## src/rtl/rr_arb_pkg.sv

```systemverilog
// Shared types and helpers for the round-robin beat arbiter.
//   arb_state_e : arbitration FSM states (free arbitration / packet locked)
//   wrap_inc    : channel index increment that wraps at the channel count
package rr_arb_pkg;

  typedef enum logic [0:0] {
    StArb,
    StLocked
  } arb_state_e;

  // Works for any channel count, including non-powers of two.
  function automatic int unsigned wrap_inc(input int unsigned idx, input int unsigned n);
    return (idx + 32'd1 >= n) ? 32'd0 : idx + 32'd1;
  endfunction

endpackage

```

## src/rtl/rr_prio_pick.sv

```systemverilog
// Combinational round-robin picker.
//   req         : per-channel request vector
//   last_served : channel that most recently finished a packet
//   grant_oh    : one-hot grant, first requester above last_served (wrapping)
//   grant_idx   : index of the granted channel
//   any_valid   : at least one channel is requesting
module rr_prio_pick
  import rr_arb_pkg::*;
#(
  parameter int unsigned NUM_CH = 2,
  localparam int unsigned ID_W = $clog2(NUM_CH)
) (
  input  logic [NUM_CH-1:0] req,
  input  logic [ID_W-1:0]   last_served,
  output logic [NUM_CH-1:0] grant_oh,
  output logic [ID_W-1:0]   grant_idx,
  output logic              any_valid
);

  logic [ID_W-1:0] idx;

  always_comb begin
    grant_oh  = '0;
    grant_idx = '0;
    any_valid = 1'b0;
    idx       = ID_W'(wrap_inc(32'(last_served), NUM_CH));
    for (int k = 0; k < NUM_CH; k++) begin
      if (!any_valid && req[idx]) begin
        any_valid     = 1'b1;
        grant_oh[idx] = 1'b1;
        grant_idx     = idx;
      end
      idx = ID_W'(wrap_inc(32'(idx), NUM_CH));
    end
  end

endmodule

```

## src/rtl/rr_beat_arbiter.sv

```systemverilog
// N-channel round-robin arbiter merging valid/ready streams into one registered
// output stream. Multi-beat packets lock the grant until their last beat, and
// fairness advances per packet.
//   clk, rst             : clock, synchronous active-high reset
//   in_valid/data/last   : per-channel request streams (data packed per channel)
//   in_ready             : per-channel accept, at most one bit high
//   out_valid/data/last  : registered output beat
//   out_id               : source channel of the output beat
//   out_ready            : downstream accept
module rr_beat_arbiter
  import rr_arb_pkg::*;
#(
  parameter int unsigned NUM_CH = 2,
  parameter int unsigned DATA_W = 64,
  localparam int unsigned ID_W = $clog2(NUM_CH)
) (
  input  logic                     clk,
  input  logic                     rst,
  input  logic [NUM_CH-1:0]        in_valid,
  input  logic [NUM_CH*DATA_W-1:0] in_data,
  input  logic [NUM_CH-1:0]        in_last,
  output logic [NUM_CH-1:0]        in_ready,
  output logic                     out_valid,
  output logic [DATA_W-1:0]        out_data,
  output logic                     out_last,
  output logic [ID_W-1:0]          out_id,
  input  logic                     out_ready
);

  arb_state_e      state_q, state_d;
  logic [ID_W-1:0] locked_q, locked_d;
  logic [ID_W-1:0] last_q, last_d;

  logic              out_valid_q, out_valid_d;
  logic [DATA_W-1:0] out_data_q, out_data_d;
  logic              out_last_q, out_last_d;
  logic [ID_W-1:0]   out_id_q, out_id_d;

  logic [NUM_CH-1:0] pick_oh;
  logic [ID_W-1:0]   pick_idx;
  logic              pick_any;

  logic [NUM_CH-1:0] grant_oh;
  logic [ID_W-1:0]   grant_idx;
  logic              slot_free;
  logic              accept;

  logic [DATA_W-1:0] ch_data [NUM_CH];

  for (genvar g = 0; g < NUM_CH; g++) begin : g_unpack
    assign ch_data[g] = in_data[g*DATA_W +: DATA_W];
  end

  rr_prio_pick #(
    .NUM_CH (NUM_CH)
  ) u_pick (
    .req         (in_valid),
    .last_served (last_q),
    .grant_oh    (pick_oh),
    .grant_idx   (pick_idx),
    .any_valid   (pick_any)
  );

  assign slot_free = !out_valid_q || out_ready;
  assign accept    = |in_ready;

  // State register
  always_ff @(posedge clk) begin
    if (rst) begin
      state_q     <= StArb;
      locked_q    <= '0;
      last_q      <= ID_W'(NUM_CH - 1);
      out_valid_q <= 1'b0;
      out_data_q  <= '0;
      out_last_q  <= 1'b0;
      out_id_q    <= '0;
    end else begin
      state_q     <= state_d;
      locked_q    <= locked_d;
      last_q      <= last_d;
      out_valid_q <= out_valid_d;
      out_data_q  <= out_data_d;
      out_last_q  <= out_last_d;
      out_id_q    <= out_id_d;
    end
  end

  // Next-state: lock on a non-last beat, release and advance fairness on a last beat
  always_comb begin
    state_d     = state_q;
    locked_d    = locked_q;
    last_d      = last_q;
    out_valid_d = out_valid_q && !out_ready;
    out_data_d  = out_data_q;
    out_last_d  = out_last_q;
    out_id_d    = out_id_q;
    if (accept) begin
      out_valid_d = 1'b1;
      out_data_d  = ch_data[grant_idx];
      out_last_d  = in_last[grant_idx];
      out_id_d    = grant_idx;
      unique case (state_q)
        StArb: begin
          if (in_last[grant_idx]) begin
            last_d = grant_idx;
          end else begin
            state_d  = StLocked;
            locked_d = grant_idx;
          end
        end
        StLocked: begin
          if (in_last[grant_idx]) begin
            state_d = StArb;
            last_d  = grant_idx;
          end
        end
        default: state_d = StArb;
      endcase
    end
  end

  // Outputs: grant selection and per-channel ready
  always_comb begin
    grant_oh  = pick_any ? pick_oh : '0;
    grant_idx = pick_idx;
    if (state_q == StLocked) begin
      // Held even if the locked channel drops valid mid-packet
      grant_oh  = NUM_CH'(1) << locked_q;
      grant_idx = locked_q;
    end
    in_ready = '0;
    if (!rst && slot_free) begin
      in_ready = grant_oh & in_valid;
    end
  end

  assign out_valid = out_valid_q;
  assign out_data  = out_data_q;
  assign out_last  = out_last_q;
  assign out_id    = out_id_q;

endmodule

```

## config.mk

```make
export PLATFORM = ihp-sg13g2
export DESIGN_NAME = rr_beat_arbiter
export DESIGN_NICKNAME = d
export VERILOG_FILES = /design/src/rtl/rr_arb_pkg.sv /design/src/rtl/rr_prio_pick.sv /design/src/rtl/rr_beat_arbiter.sv
export SDC_FILE = /design/constraint.sdc
export NUM_CORES = 1
export LEC_CHECK = 0
export ABC_CLOCK_PERIOD_IN_PS = 2900
export BUFFER_PORTS_ARGS = -buffer_cell sg13g2_buf_2
export CAP_MARGIN = 20
export CORE_UTILIZATION = 49
export CTS_CLUSTER_SIZE = 5
export DETAILED_ROUTE_END_ITERATION = 10
export PLACE_DENSITY_LB_ADDON = 0.15
export SYNTH_ARGS = -nofsm -noshare
export SYNTH_HDL_FRONTEND = slang
export SYNTH_SLANG_ARGS = --single-unit
```

## constraint.sdc

```tcl
create_clock -name clk -period 2.9 [get_ports clk]
set_input_delay 0.725 -clock clk [delete_from_list [all_inputs] [get_ports clk]]
set_output_delay 0.725 -clock clk [all_outputs]
set_load 0.05 [all_outputs]
```

==> key figures, run 1 <==
Run status
  • Status: complete, but fails checks
  • Failing checks: max-fanout violations

Synthesis
  • Cell taking the most area after synthesis: dfrbpq_1
  • Portion of the post-synthesis area used by sequential elements: 48.1%
  • Synthesized netlist cell count: 395
  • Mapped cell area: 0.00713 sq mm
  • Total of warnings raised by yosys: 1
  • Post-synth cell types: 25
  • Area share of the largest cell type after synthesis: 48.1%
  • Top area cells in the synthesized netlist: dfrbpq_1 (48%), mux2_1 (17%), nor2_1 (14%)
  • Number of synthesized register bits: 70
  • Average size of a mapped cell: 18.0 sq um

Finish
  • Filler cell count: 742
  • Post-route cell area: 0.00959 sq mm
  • Ratio of cells with drive above 1 in the final layout: 33.3%
  • Sequential cell area: 0.00343 sq mm
  • Commonest cells after routing, fill and taps aside: buf_2 (206), nor2_1 (137), dfrbpq_1 (70), tiehi (70), mux2_1 (66)
  • Multi-input gate area in the final layout: 0.00306 sq mm
  • Net count, final: 829
  • P&R area growth vs syn: 34.6%
  • Number of antenna cells inserted: 0
  • Most frequent standard cell in the layout excluding fill and tap cells: buf_2

Critical path
  • Worst reg2reg setup slack: 1.24 ns
  • CP arrival: 1.54 ns
  • Worst EP required: 2.17 ns
  • Worst setup SP type: primary input
  • Classification of the worst setup path: primary input to output port
  • Critical-path maximum fanout: 8
  • CP Capture Type: output port

Clocking
  • Gates resized, CTS repair: 0
  • Count of buffers added by post-CTS timing repair for setup: 0
  • Hold buffer count at CTS: 0
  • Total CTS buffers: 17
  • CTS tree: done
  • Root Buffer Master: buf_4
  • H-tree depth reported by CTS: 4
  • Clock-pin transition on the worst setup and hold timing paths: 0.03 ns
  • Clock net sink count: 70
  • Insertion delay of the later-clocked pin in the worst-skew pair: 0.33 ns
  • Buffer levels on the longest clock path: 2

Die
  • Area of the die: 0.0242 sq mm
  • Die Wd: 156 um
  • I/O pin count: 204
  • Core region area: 0.0141 sq mm
  • Rows: 31
  • Die extent in y: 156 um
  • Num tapcells: 0
  • Starting density of the core: 50.7%

Pwr
  • Overall power consumption: 2.68 mW
  • Maximum resistive drop on vdd: 3.84 mV
  • Leakage power: 328 nW
  • Power density relative to cell area: 279 mW/mm^2

Placement
  • Final weighted congestion in routability-driven placement: 0.547
  • HPWL Detailed: 14,000 um
  • Post-detailed-placement cell area: 0.00914 sq mm
  • IO buf count: 203

STA
  • Final Hold Viols: 0
  • Worst slew margin relative to its limit: 85.3%
  • Total negative setup slack: 0 ns
  • F_max: 0.441 GHz
  • Post-Route Skew: 0.00374 ns
  • Shortest clock period the worst path allows after layout: 2.27 ns
  • Least-Margin Pin Slew: 0.368 ns
  • Number of setup violations in the final report: 0
  • Pins over their fanout limit: 1
  • Number of pins exceeding their max-slew limit in the final report: 0
  • Part of the cycle the worst path needs: 78.1%
  • Setup repair after global routing missed its margin: false

Global route
  • Overall routing resource usage: 9.15%
  • Antenna violations before repair: 0
  • First-pass GRT wire length: 24,800 um
  • Final global-route overflow total: 0
  • Vias in the first global route: 3,785
  • GR Layer Usage Metal2: 24.2%
  • Grt peak-use layer: Metal2
  • Global routing Metal3 resource utilization: 13.6%
  • GR Util Metal4: 0%
  • Pin count of the biggest net entering global routing: 17

Drt
  • Vias after detailed routing: 3,446
  • Wire length on Metal4: 178 um
  • Detailed-routing iteration count for the pre-antenna-repair pass: 4
  • DR DRC count: 0
  • Detailed-route wire length: 16,500 um
  • Average detailed-routed wire length per instance: 23.5 um
  • Drt initial violations: 121
  • Via/cell ratio: 4.91
  • Routed length on Metal2: 9560 um
  • Metal3 wire len: 6780 um
  • Remaining antenna violation count: 0

Run
  • Max capacitance violation total: 0

Min path
  • Worst min path class: register to register
[report_power, final]
part / internal, mW / total [mW] / switching (mW)
Combinational: 0.214 / 0.537 / 0.323
Sequential: 1.42 / 1.45 / 0.0297
Clock: 0.425 / 0.696 / 0.271
Total: 2.06 / 2.68 / 0.623
[cells by family after synthesis]
group / Yosys count / synth area share [%]
buf+inv: 33 / 8.76
compound gates: 6 / 0.764
simple gates: 219 / 25.4
flops: 70 / 48.1
mux: 66 / 16.8
other cells: 1 / 0.102
[through the flow]
| step | worst slack (ns) | utilization [%] | hold WS [ns] | cells |
|---|---|---|---|---|
| 3_5_place_dp | 0.636 | 65.0 | 0.296 | 675 |
| 3_3_place_gp | 0.692 | 65.0 | 0.294 | 675 |
| 6_report | 0.634 | 68.2 | 0.305 | 702 |
| 2_1_floorplan | 0.734 | - | 0.306 | 464 |
| 5_1_grt | 0.550 | 68.2 | 0.319 | 702 |
| 4_1_cts | 0.633 | 68.2 | 0.306 | 702 |
[worst paths after layout]
path / from / endpoint / cells past startpoint
max reg2reg: state_q$_SDFFE_PP0P_ / out_data[14]$_SDFFE_PP0P_ / 7
max: in_valid[1] / in_ready[1] / 5
min reg2reg: out_data[32]$_SDFFE_PP0P_ / out_data[32]$_SDFFE_PP0P_ / 2
min: out_data[32]$_SDFFE_PP0P_ / out_data[32]$_SDFFE_PP0P_ / 2
[worst max-delay path: stages]
cell	delay, ns
buf_2	0.07
nand2b_1	0.07
o21ai_1	0.32
and3_1	0.20
buf_2	0.15
[layout make-up]
type	count	share of cell area, %
sequential	70	35.8
multi-input combinational	291	32.0
timing repair buffer	242	22.2
tie	70	5.30
clock buffer	17	4.09
clock inverter	10	0.568
inverter	2	0.114
[sequential cells by signal (all words and copies together), names as in the netlist]
register and flops:
out_id 1, locked_q 1, out_valid 1, last_q 1, out_data 64, state_q 1
out_last 1
[synthesized netlist by cell type (all sizes together)]
master,n
nand3,2
and3,1
and2,2
o21ai,4
and4,1
nand2b,2
nor2b,2
dfrbpq,70
inv,2
mux2,66
nor2,137
nor3,68
tiehi,1
or2,2
a21oi,2
nand2,2
buf,31
[routing by layer]
layer	part of all wire (%)	up-vias
Metal1	-	1910
Metal2	58	1501
Metal3	41	35
Metal4	1.1	0
Metal5	0	-
Power figures use the tool's default switching activity.
==> run 2: changes to the inputs <==
--- a/config.mk
+++ b/config.mk
@@ -5,7 +5,7 @@
 export SDC_FILE = /design/constraint.sdc
 export NUM_CORES = 1
 export LEC_CHECK = 0
-export ABC_CLOCK_PERIOD_IN_PS = 2900
+export ABC_CLOCK_PERIOD_IN_PS = 2200
 export BUFFER_PORTS_ARGS = -buffer_cell sg13g2_buf_2
 export CAP_MARGIN = 20
 export CORE_UTILIZATION = 49
==> constraint.sdc (replaced) <==
create_clock -name clk -period 2.2 [get_ports clk]
set_input_delay 0.55 -clock clk [delete_from_list [all_inputs] [get_ports clk]]
set_output_delay 0.55 -clock clk [all_outputs]
set_load 0.05 [all_outputs]
==> run 2 against run 1 <==
The run still ends with max-fanout violations unresolved. Critical path depth stayed put. Setup slack worse by 0.18 ns. Non-clock buffer count grew 6.
==> key figures, run 2 (synthesis gave the netlist of run 1 again) <==
Pwr
  • Power density relative to cell area: 366 mW/mm^2 (+31%)
  • Clock group share of total power: 25.9% (about the same)
  • Gate power share: 20.2% (+0.2 points)
  • Share of total power in sequential cells: 53.9% (about the same)
  • Sw Share: 23.2% (-0.071 points)
  • Leakage power: 331 nW (+0.67%)
  • Maximum resistive drop on vdd: 5.93 mV (+55%)
  • P_sw: 0.819 mW (+31%)
  • P_int: 2.71 mW (+32%)
  • Overall power consumption: 3.53 mW (+32%)

Drt
  • Via/cell ratio: 4.90 (about the same)
  • Wire length on Metal4: 276 um (+55%)
  • Average detailed-routed wire length per instance: 23.7 um (+0.62%)
  • Drt initial violations: 132 (+9.1%)
  • Remaining antenna violation count: 0 (unchanged)
  • Detailed-routing iteration count for the pre-antenna-repair pass: 4 (unchanged)
  • Detailed-route wire length: 16,800 um (+1.5%)
  • DR DRC count: 0 (unchanged)
  • Metal3 wire len: 6880 um (+1.5%)
  • Routed length on Metal2: 9610 um (+0.49%)
  • Top layer used by detailed routing: Metal4
  • Vias after detailed routing: 3,472 (+0.75%)

Critical path
  • R2r worst-path depth: 7 (unchanged)
  • Buf+Inv Stages, Crit Path: 2 (unchanged)
  • Crit path cell chain: buf_2, nand2b_1, o21ai_1, and3_1, buf_2
  • Endpoint of the worst-slack reg-to-reg timing path: out_data[63]$_SDFFE_PP0P_
  • Worst setup SP type: primary input
  • Critical-path maximum fanout: 4 (-4)
  • CP max-delay cell: o21ai_1
  • CP arrival: 1.20 ns (-0.34 ns)
  • First element of the critical path: in_valid[1]
  • CP Capture Type: output port
  • Gate family responsible for the most delay along the worst path: simple AND/OR/NAND/NOR gates
  • Worst reg2reg setup slack: 0.72 ns (-0.52 ns)
  • Startpoint of the most critical register-to-register path: state_q$_SDFFE_PP0P_
  • Critical path's most frequent cell: buf_2
  • Delay of the slowest critical-path stage: 0.18 ns (-0.14 ns)
  • Worst EP required: 1.65 ns (-0.52 ns)
  • Classification of the worst setup path: primary input to output port

Global route
  • Antenna violations before repair: 0 (unchanged)
  • Pin count of the biggest net entering global routing: 17 (unchanged)
  • Final global-route overflow total: 0 (unchanged)
  • First-pass GRT wire length: 24,900 um (+0.64%)
  • Vias in the first global route: 3,661 (-3.3%)
  • Overall routing resource usage: 9.17% (+0.021 points)

STA
  • Post-Route Skew: 0.00420 ns (+0.000459 ns)
  • Number of setup violations in the final report: 0 (unchanged)
  • Least-Margin Pin Slew: 0.250 ns (-0.117 ns)
  • Worst slew margin relative to its limit: 90.0% (+4.7 points)
  • Part of the cycle the worst path needs: 79.4%
  • Pins over their fanout limit: 1 (unchanged)
  • Final Hold Viols: 0 (unchanged)
  • Shortest clock period the worst path allows after layout: 1.75 ns
  • Total negative setup slack: 0 ns (unchanged)
  • Setup repair after global routing missed its margin: false
  • F_max: 0.573 GHz
  • Number of pins exceeding their max-slew limit in the final report: 0 (unchanged)

Placement
  • IO buf count: 203 (unchanged)
  • Final weighted congestion in routability-driven placement: 0.542 (-1.0%)
  • HPWL Detailed: 14,200 um (+1.6%)

Min path
  • Hold path depth: 2 (unchanged)
  • Worst min path class: register to register
  • Hold-critical path endpoint: out_data[19]$_SDFFE_PP0P_
  • Worst hold start: out_data[19]$_SDFFE_PP0P_

Die
  • Starting density of the core: 50.7% (unchanged)
  • Rows: 31 (unchanged)
  • Die extent in y: 156 um (unchanged)
  • Die Wd: 156 um (unchanged)
  • Num tapcells: 0 (unchanged)
  • Core region area: 0.0141 sq mm (unchanged)
  • Area of the die: 0.0242 sq mm (unchanged)
  • I/O pin count: 204 (unchanged)

Run status
  • Status: complete, but fails checks
  • Failing checks: max-fanout violations

Finish
  • Filler cell count: 733 (-1.2%)
  • Net count, final: 835 (+0.72%)
  • Ratio of cells with drive above 1 in the final layout: 33.3% (unchanged)
  • Number of antenna cells inserted: 0 (unchanged)
  • Most frequent standard cell in the layout excluding fill and tap cells: buf_2
  • Commonest cells after routing, fill and taps aside: buf_2 (207), nor2_1 (137), dfrbpq_1 (70), tiehi (70), mux2_1 (66)
  • Multi-input gate area in the final layout: 0.00306 sq mm (unchanged)
  • P&R area growth vs syn: 35.3%
  • Sequential cell area: 0.00343 sq mm (unchanged)
  • Largest register FFs: 64 (unchanged)

Clocking
  • Insertion delay of the later-clocked pin in the worst-skew pair: 0.32 ns (about the same)
  • CTS tree: done
  • Hold buffer count at CTS: 0 (unchanged)
  • Clock net sink count: 70 (unchanged)
  • Count of buffers added by post-CTS timing repair for setup: 0 (unchanged)
  • Root Buffer Master: buf_4
  • Buffer levels on the longest clock path: 2 (unchanged)
  • Clock-pin transition on the worst setup and hold timing paths: 0.03 ns (about the same)
  • Total CTS buffers: 17 (unchanged)
  • H-tree depth reported by CTS: 4 (unchanged)
  • Gates resized, CTS repair: 0 (unchanged)

Run
  • Max capacitance violation total: 0 (unchanged)
==> run 2: worst min-delay path, cell delays in order (launching register included) <==
cell,delay [ns]
dfrbpq_1,0.18
nor2_1,0.06
nor3_1,0.04
==> run 2: area by class of cell <==
cell class | instances | share of cell area (%)
multi-input cells | 291 | 31.8
tie cells | 70 | 5.27
clock inverters | 10 | 0.565
inverters | 2 | 0.113
repair buffers | 248 | 22.6
clock buffers | 17 | 4.06
flip-flops and latches | 70 | 35.6
==> run 2: routing by layer <==
metal,track usage (%),vias up
Metal1,-,1926
Metal2,24.1,1511
Metal3,13.6,35
Metal4,0.170,0
Metal5,0,-
==> run 2: per-stage QoR <==
step                      instances  setup slack, ns  hold WS, ns  util (%)  cell area, sq um
after CTS                       708            0.454        0.307      68.6              9640
after floorplan                 464            0.384        0.306         -              7630
after global routing            708            0.394        0.315      68.6              9640
after detailed placement        681            0.340        0.296      65.4              9200
final                           708            0.454        0.305      68.6              9640
after global placement          681            0.421        0.294      65.4              9200
==> run 2: worst max path at each step <==
stage | end | slack (ns) | cells after the start
floorplan | in_ready[1] | 0.38 | 6
global placement | out_data[35]$_SDFFE_PP0P_ | 0.42 | 8
detailed placement | out_data[12]$_SDFFE_PP0P_ | 0.34 | 8
CTS | in_ready[1] | 0.45 | 5
global route | in_ready[1] | 0.39 | 5
finish | in_ready[1] | 0.45 | 5
==> run 2: power groups by stage <==
stage / combinational [mW] / sequential [mW] / clock [mW]
3_3_place_gp: 0.702 / 1.92 / 0
4_1_cts: 0.717 / 1.91 / 0.942
3_5_place_dp: 0.715 / 1.92 / 0
6_report: 0.714 / 1.90 / 0.914
2_1_floorplan: 0.355 / 2.10 / 0
5_1_grt: 0.768 / 1.91 / 0.995
==> run 3: changes to the inputs <==
--- a/config.mk
+++ b/config.mk
@@ -5,10 +5,10 @@
 export SDC_FILE = /design/constraint.sdc
 export NUM_CORES = 1
 export LEC_CHECK = 0
-export ABC_CLOCK_PERIOD_IN_PS = 2200
+export ABC_CLOCK_PERIOD_IN_PS = 1500
 export BUFFER_PORTS_ARGS = -buffer_cell sg13g2_buf_2
 export CAP_MARGIN = 20
-export CORE_UTILIZATION = 49
+export CORE_UTILIZATION = 44
 export CTS_CLUSTER_SIZE = 5
 export DETAILED_ROUTE_END_ITERATION = 10
 export PLACE_DENSITY_LB_ADDON = 0.15
==> constraint.sdc (replaced) <==
create_clock -name clk -period 1.5 [get_ports clk]
set_input_delay 0.375 -clock clk [delete_from_list [all_inputs] [get_ports clk]]
set_output_delay 0.375 -clock clk [all_outputs]
set_load 0.05 [all_outputs]
==> run 3 against run 2 <==
Register-to-register slack worse by 0.54 ns. Die area up 8.8%. Critical path depth down 1. Largest power group unchanged. The run still ends with max-fanout violations unresolved. Clock power up 48%. Final cell count up 0.14%. Core utilization down 6.3 points.
==> key figures, run 3 (synthesis gave the netlist of run 1 again) <==
Run status
  • Status: complete, but fails checks
  • Failing checks: max-fanout violations

Clocking
  • Insertion delay of the later-clocked pin in the worst-skew pair: 0.33 ns (about the same)
  • Clock-pin transition on the worst setup and hold timing paths: 0.03 ns (about the same)
  • H-tree depth reported by CTS: 4 (unchanged)
  • Clock net sink count: 70 (unchanged)
  • Total CTS buffers: 17 (unchanged)
  • Buffer levels on the longest clock path: 2 (unchanged)
  • CTS tree: done
  • Root Buffer Master: buf_4

Placement
  • HPWL Detailed: 14,000 um (-1.8%)
  • Post-detailed-placement cell area: 0.00937 sq mm (+1.9%)
  • Worst Setup Slack post-DPL: -0.0594 ns (-0.399 ns)
  • IO buf count: 203 (unchanged)
  • Placed cell count: 681 (unchanged)
  • Final weighted congestion in routability-driven placement: 0.539 (-0.44%)

STA
  • Post-Route Skew: 0.00377 ns (-0.000432 ns)
  • F_max: 0.704 GHz
  • Least-Margin Pin Slew: 0.218 ns (-0.0324 ns)
  • Final Hold Viols: 0 (unchanged)
  • Number of pins exceeding their max-slew limit in the final report: 0 (unchanged)
  • Setup repair after global routing missed its margin: false
  • Shortest clock period the worst path allows after layout: 1.42 ns
  • Part of the cycle the worst path needs: 94.7%
  • Minimum setup slack in the final design: 0.0790 ns (-0.375 ns)
  • Pins over their fanout limit: 1 (unchanged)
  • Number of setup violations in the final report: 0 (unchanged)
  • Worst slew margin relative to its limit: 91.3% (+1.3 points)

Critical path
  • Gate family responsible for the most delay along the worst path: simple AND/OR/NAND/NOR gates
  • First element of the critical path: state_q$_SDFFE_PP0P_
  • Destination of the critical timing path: in_ready[0]
  • CP Capture Type: output port
  • Buf+Inv Stages, Crit Path: 1 (-1)
  • Endpoint of the worst-slack reg-to-reg timing path: out_data[60]$_SDFFE_PP0P_
  • Startpoint of the most critical register-to-register path: locked_q$_SDFFE_PP0P_
  • Crit path cell chain: nand2b_1, or2_2, and4_1, buf_4
  • CP arrival: 1.05 ns (-0.15 ns)
  • Worst setup SP type: register
  • Worst EP required: 1.12 ns (-0.53 ns)
  • R2r worst-path depth: 8 (+1)
  • Delay of the slowest critical-path stage: 0.22 ns (+0.04 ns)
  • Classification of the worst setup path: register to output port
  • CP max-delay cell: dfrbpq_1
  • Critical-path maximum fanout: 4 (unchanged)
  • Worst reg2reg setup slack: 0.18 ns (-0.54 ns)
  • Critical path depth: 4 (-1)

Pwr
  • Share of total power in sequential cells: 53.3% (-0.6 points)
  • Clock group share of total power: 25.8% (about the same)
  • Maximum resistive drop on vdd: 10.4 mV (+76%)
  • Leakage power: 425 nW (+29%)
  • Sw Share: 23.2% (about the same)
  • P_int: 4.03 mW (+48%)
  • P_sw: 1.21 mW (+48%)
  • Power density relative to cell area: 532 mW/mm^2 (+45%)
  • Gate power share: 20.9% (+0.7 points)

Finish
  • Post-route cell area: 0.00984 sq mm (+2.1%)
  • Largest register FFs: 64 (unchanged)
  • Non-filler instance count after layout: 709 (+0.14%)
  • Filler cell count: 891 (+22%)
  • Most frequent standard cell in the layout excluding fill and tap cells: buf_2
  • Net count, final: 836 (+0.12%)
  • Commonest cells after routing, fill and taps aside: buf_2 (215), nor2_1 (136), dfrbpq_1 (70), tiehi (70), mux2_1 (66)
  • Ratio of cells with drive above 1 in the final layout: 36.2% (+2.9 points)
  • Number of antenna cells inserted: 0 (unchanged)
  • P&R area growth vs syn: 38.2%

Global route
  • Vias in the first global route: 3,853 (+5.2%)
  • Pin count of the biggest net entering global routing: 17 (unchanged)
  • Overall routing resource usage: 8.61% (-0.56 points)
  • Final global-route overflow total: 0 (unchanged)
  • Antenna violations before repair: 0 (unchanged)
  • First-pass GRT wire length: 25,500 um (+2.5%)

Drt
  • DR DRC count: 0 (unchanged)
  • Wire length on Metal4: 104 um (-62%)
  • Routed length on Metal2: 9730 um (+1.3%)
  • Detailed-route wire length: 16,700 um (-0.13%)
  • Metal3 wire len: 6900 um (+0.39%)
  • Vias after detailed routing: 3,426 (-1.3%)
  • Detailed-routing iteration count for the pre-antenna-repair pass: 6 (+2)
  • Drt initial violations: 140 (+6.1%)
  • Top layer used by detailed routing: Metal4
  • Remaining antenna violation count: 0 (unchanged)
  • Average detailed-routed wire length per instance: 23.6 um (-0.27%)
  • Via/cell ratio: 4.83 (-1.5%)

Run
  • Max capacitance violation total: 0 (unchanged)

Min path
  • Worst min path class: primary input to register
  • Worst hold start: in_last[1]

Die
  • Die extent in y: 162 um (+4.3%)
  • Num tapcells: 0 (unchanged)
  • I/O pin count: 204 (unchanged)
  • Rows: 33 (+6.5%)
  • Core region area: 0.0158 sq mm (+12%)
  • Starting density of the core: 45.1% (-5.6 points)
  • Die Wd: 162 um (+4.3%)
  • Area of the die: 0.0263 sq mm (+8.8%)
==> run 3: metal layers <==
| metal | track usage [%] | up-vias |
|---|---|---|
| Metal1 | - | 1921 |
| Metal2 | 22.6 | 1478 |
| Metal3 | 12.9 | 27 |
| Metal4 | 0 | 0 |
| Metal5 | 0 | - |
==> run 3: power groups by stage <==
stage          registers (mW)  clock network [mW]  logic, mW
2_1_floorplan            3.08                   0      0.521
3_3_place_gp             2.81                   0       1.08
4_1_cts                  2.79                1.39       1.10
5_1_grt                  2.81                1.47       1.19
6_report                 2.79                1.35       1.09
3_5_place_dp             2.82                   0       1.10
==> run 3: worst min path at each step <==
stage / endpoint / slack, ns / cells past startpoint
after floorplan: last_q$_SDFFE_PP1P_ / 0.31 / 2
after global placement: out_data[9]$_SDFFE_PP0P_ / 0.29 / 2
after detailed placement: out_data[7]$_SDFFE_PP0P_ / 0.30 / 2
after CTS: last_q$_SDFFE_PP1P_ / 0.26 / 3
after global routing: last_q$_SDFFE_PP1P_ / 0.27 / 3
final: last_q$_SDFFE_PP1P_ / 0.27 / 3
==> run 3: stage by stage <==
stage | total power [mW] | TNS (ns) | hold slack, ns | util (%)
2_1_floorplan | 3.60 | 0 | 0.306 | -
3_3_place_gp | 3.89 | 0 | 0.294 | 59.2
3_5_place_dp | 3.91 | -0.329 | 0.297 | 59.3
4_1_cts | 5.28 | 0 | 0.263 | 62.1
5_1_grt | 5.46 | 0 | 0.270 | 62.3
6_report | 5.24 | 0 | 0.268 | 62.3
==> run 3: area by class of cell <==
class                   count  area, sq um  area share, %
clock buffers              17          392           3.98
multi-input cells         291         3070           31.2
tie cells                  70          508           5.16
clock inverters            10         54.4          0.553
inverters                   2         10.9          0.111
repair buffers            249         2380           24.2
flip-flops and latches     70         3430           34.8
==> run 3: worst reg2reg max path: cells and delay by family (launching register included) <==
kind | cells | stage delay (ns)
buffers and inverters | 3 | 0.33
muxes | 1 | 0.19
DFF | 1 | 0.23
and+or+nand+nor | 4 | 0.44
==> run 3: repair_timing <==
| action | CTS | global route |
|---|---|---|
| hold buffers | 0 | 0 |
| setup buffers | 1 | 0 |
| pin swaps | 1 | 0 |
| resized for setup | 0 | 4 |
| setup endpoints to repair | 1 | 2 |
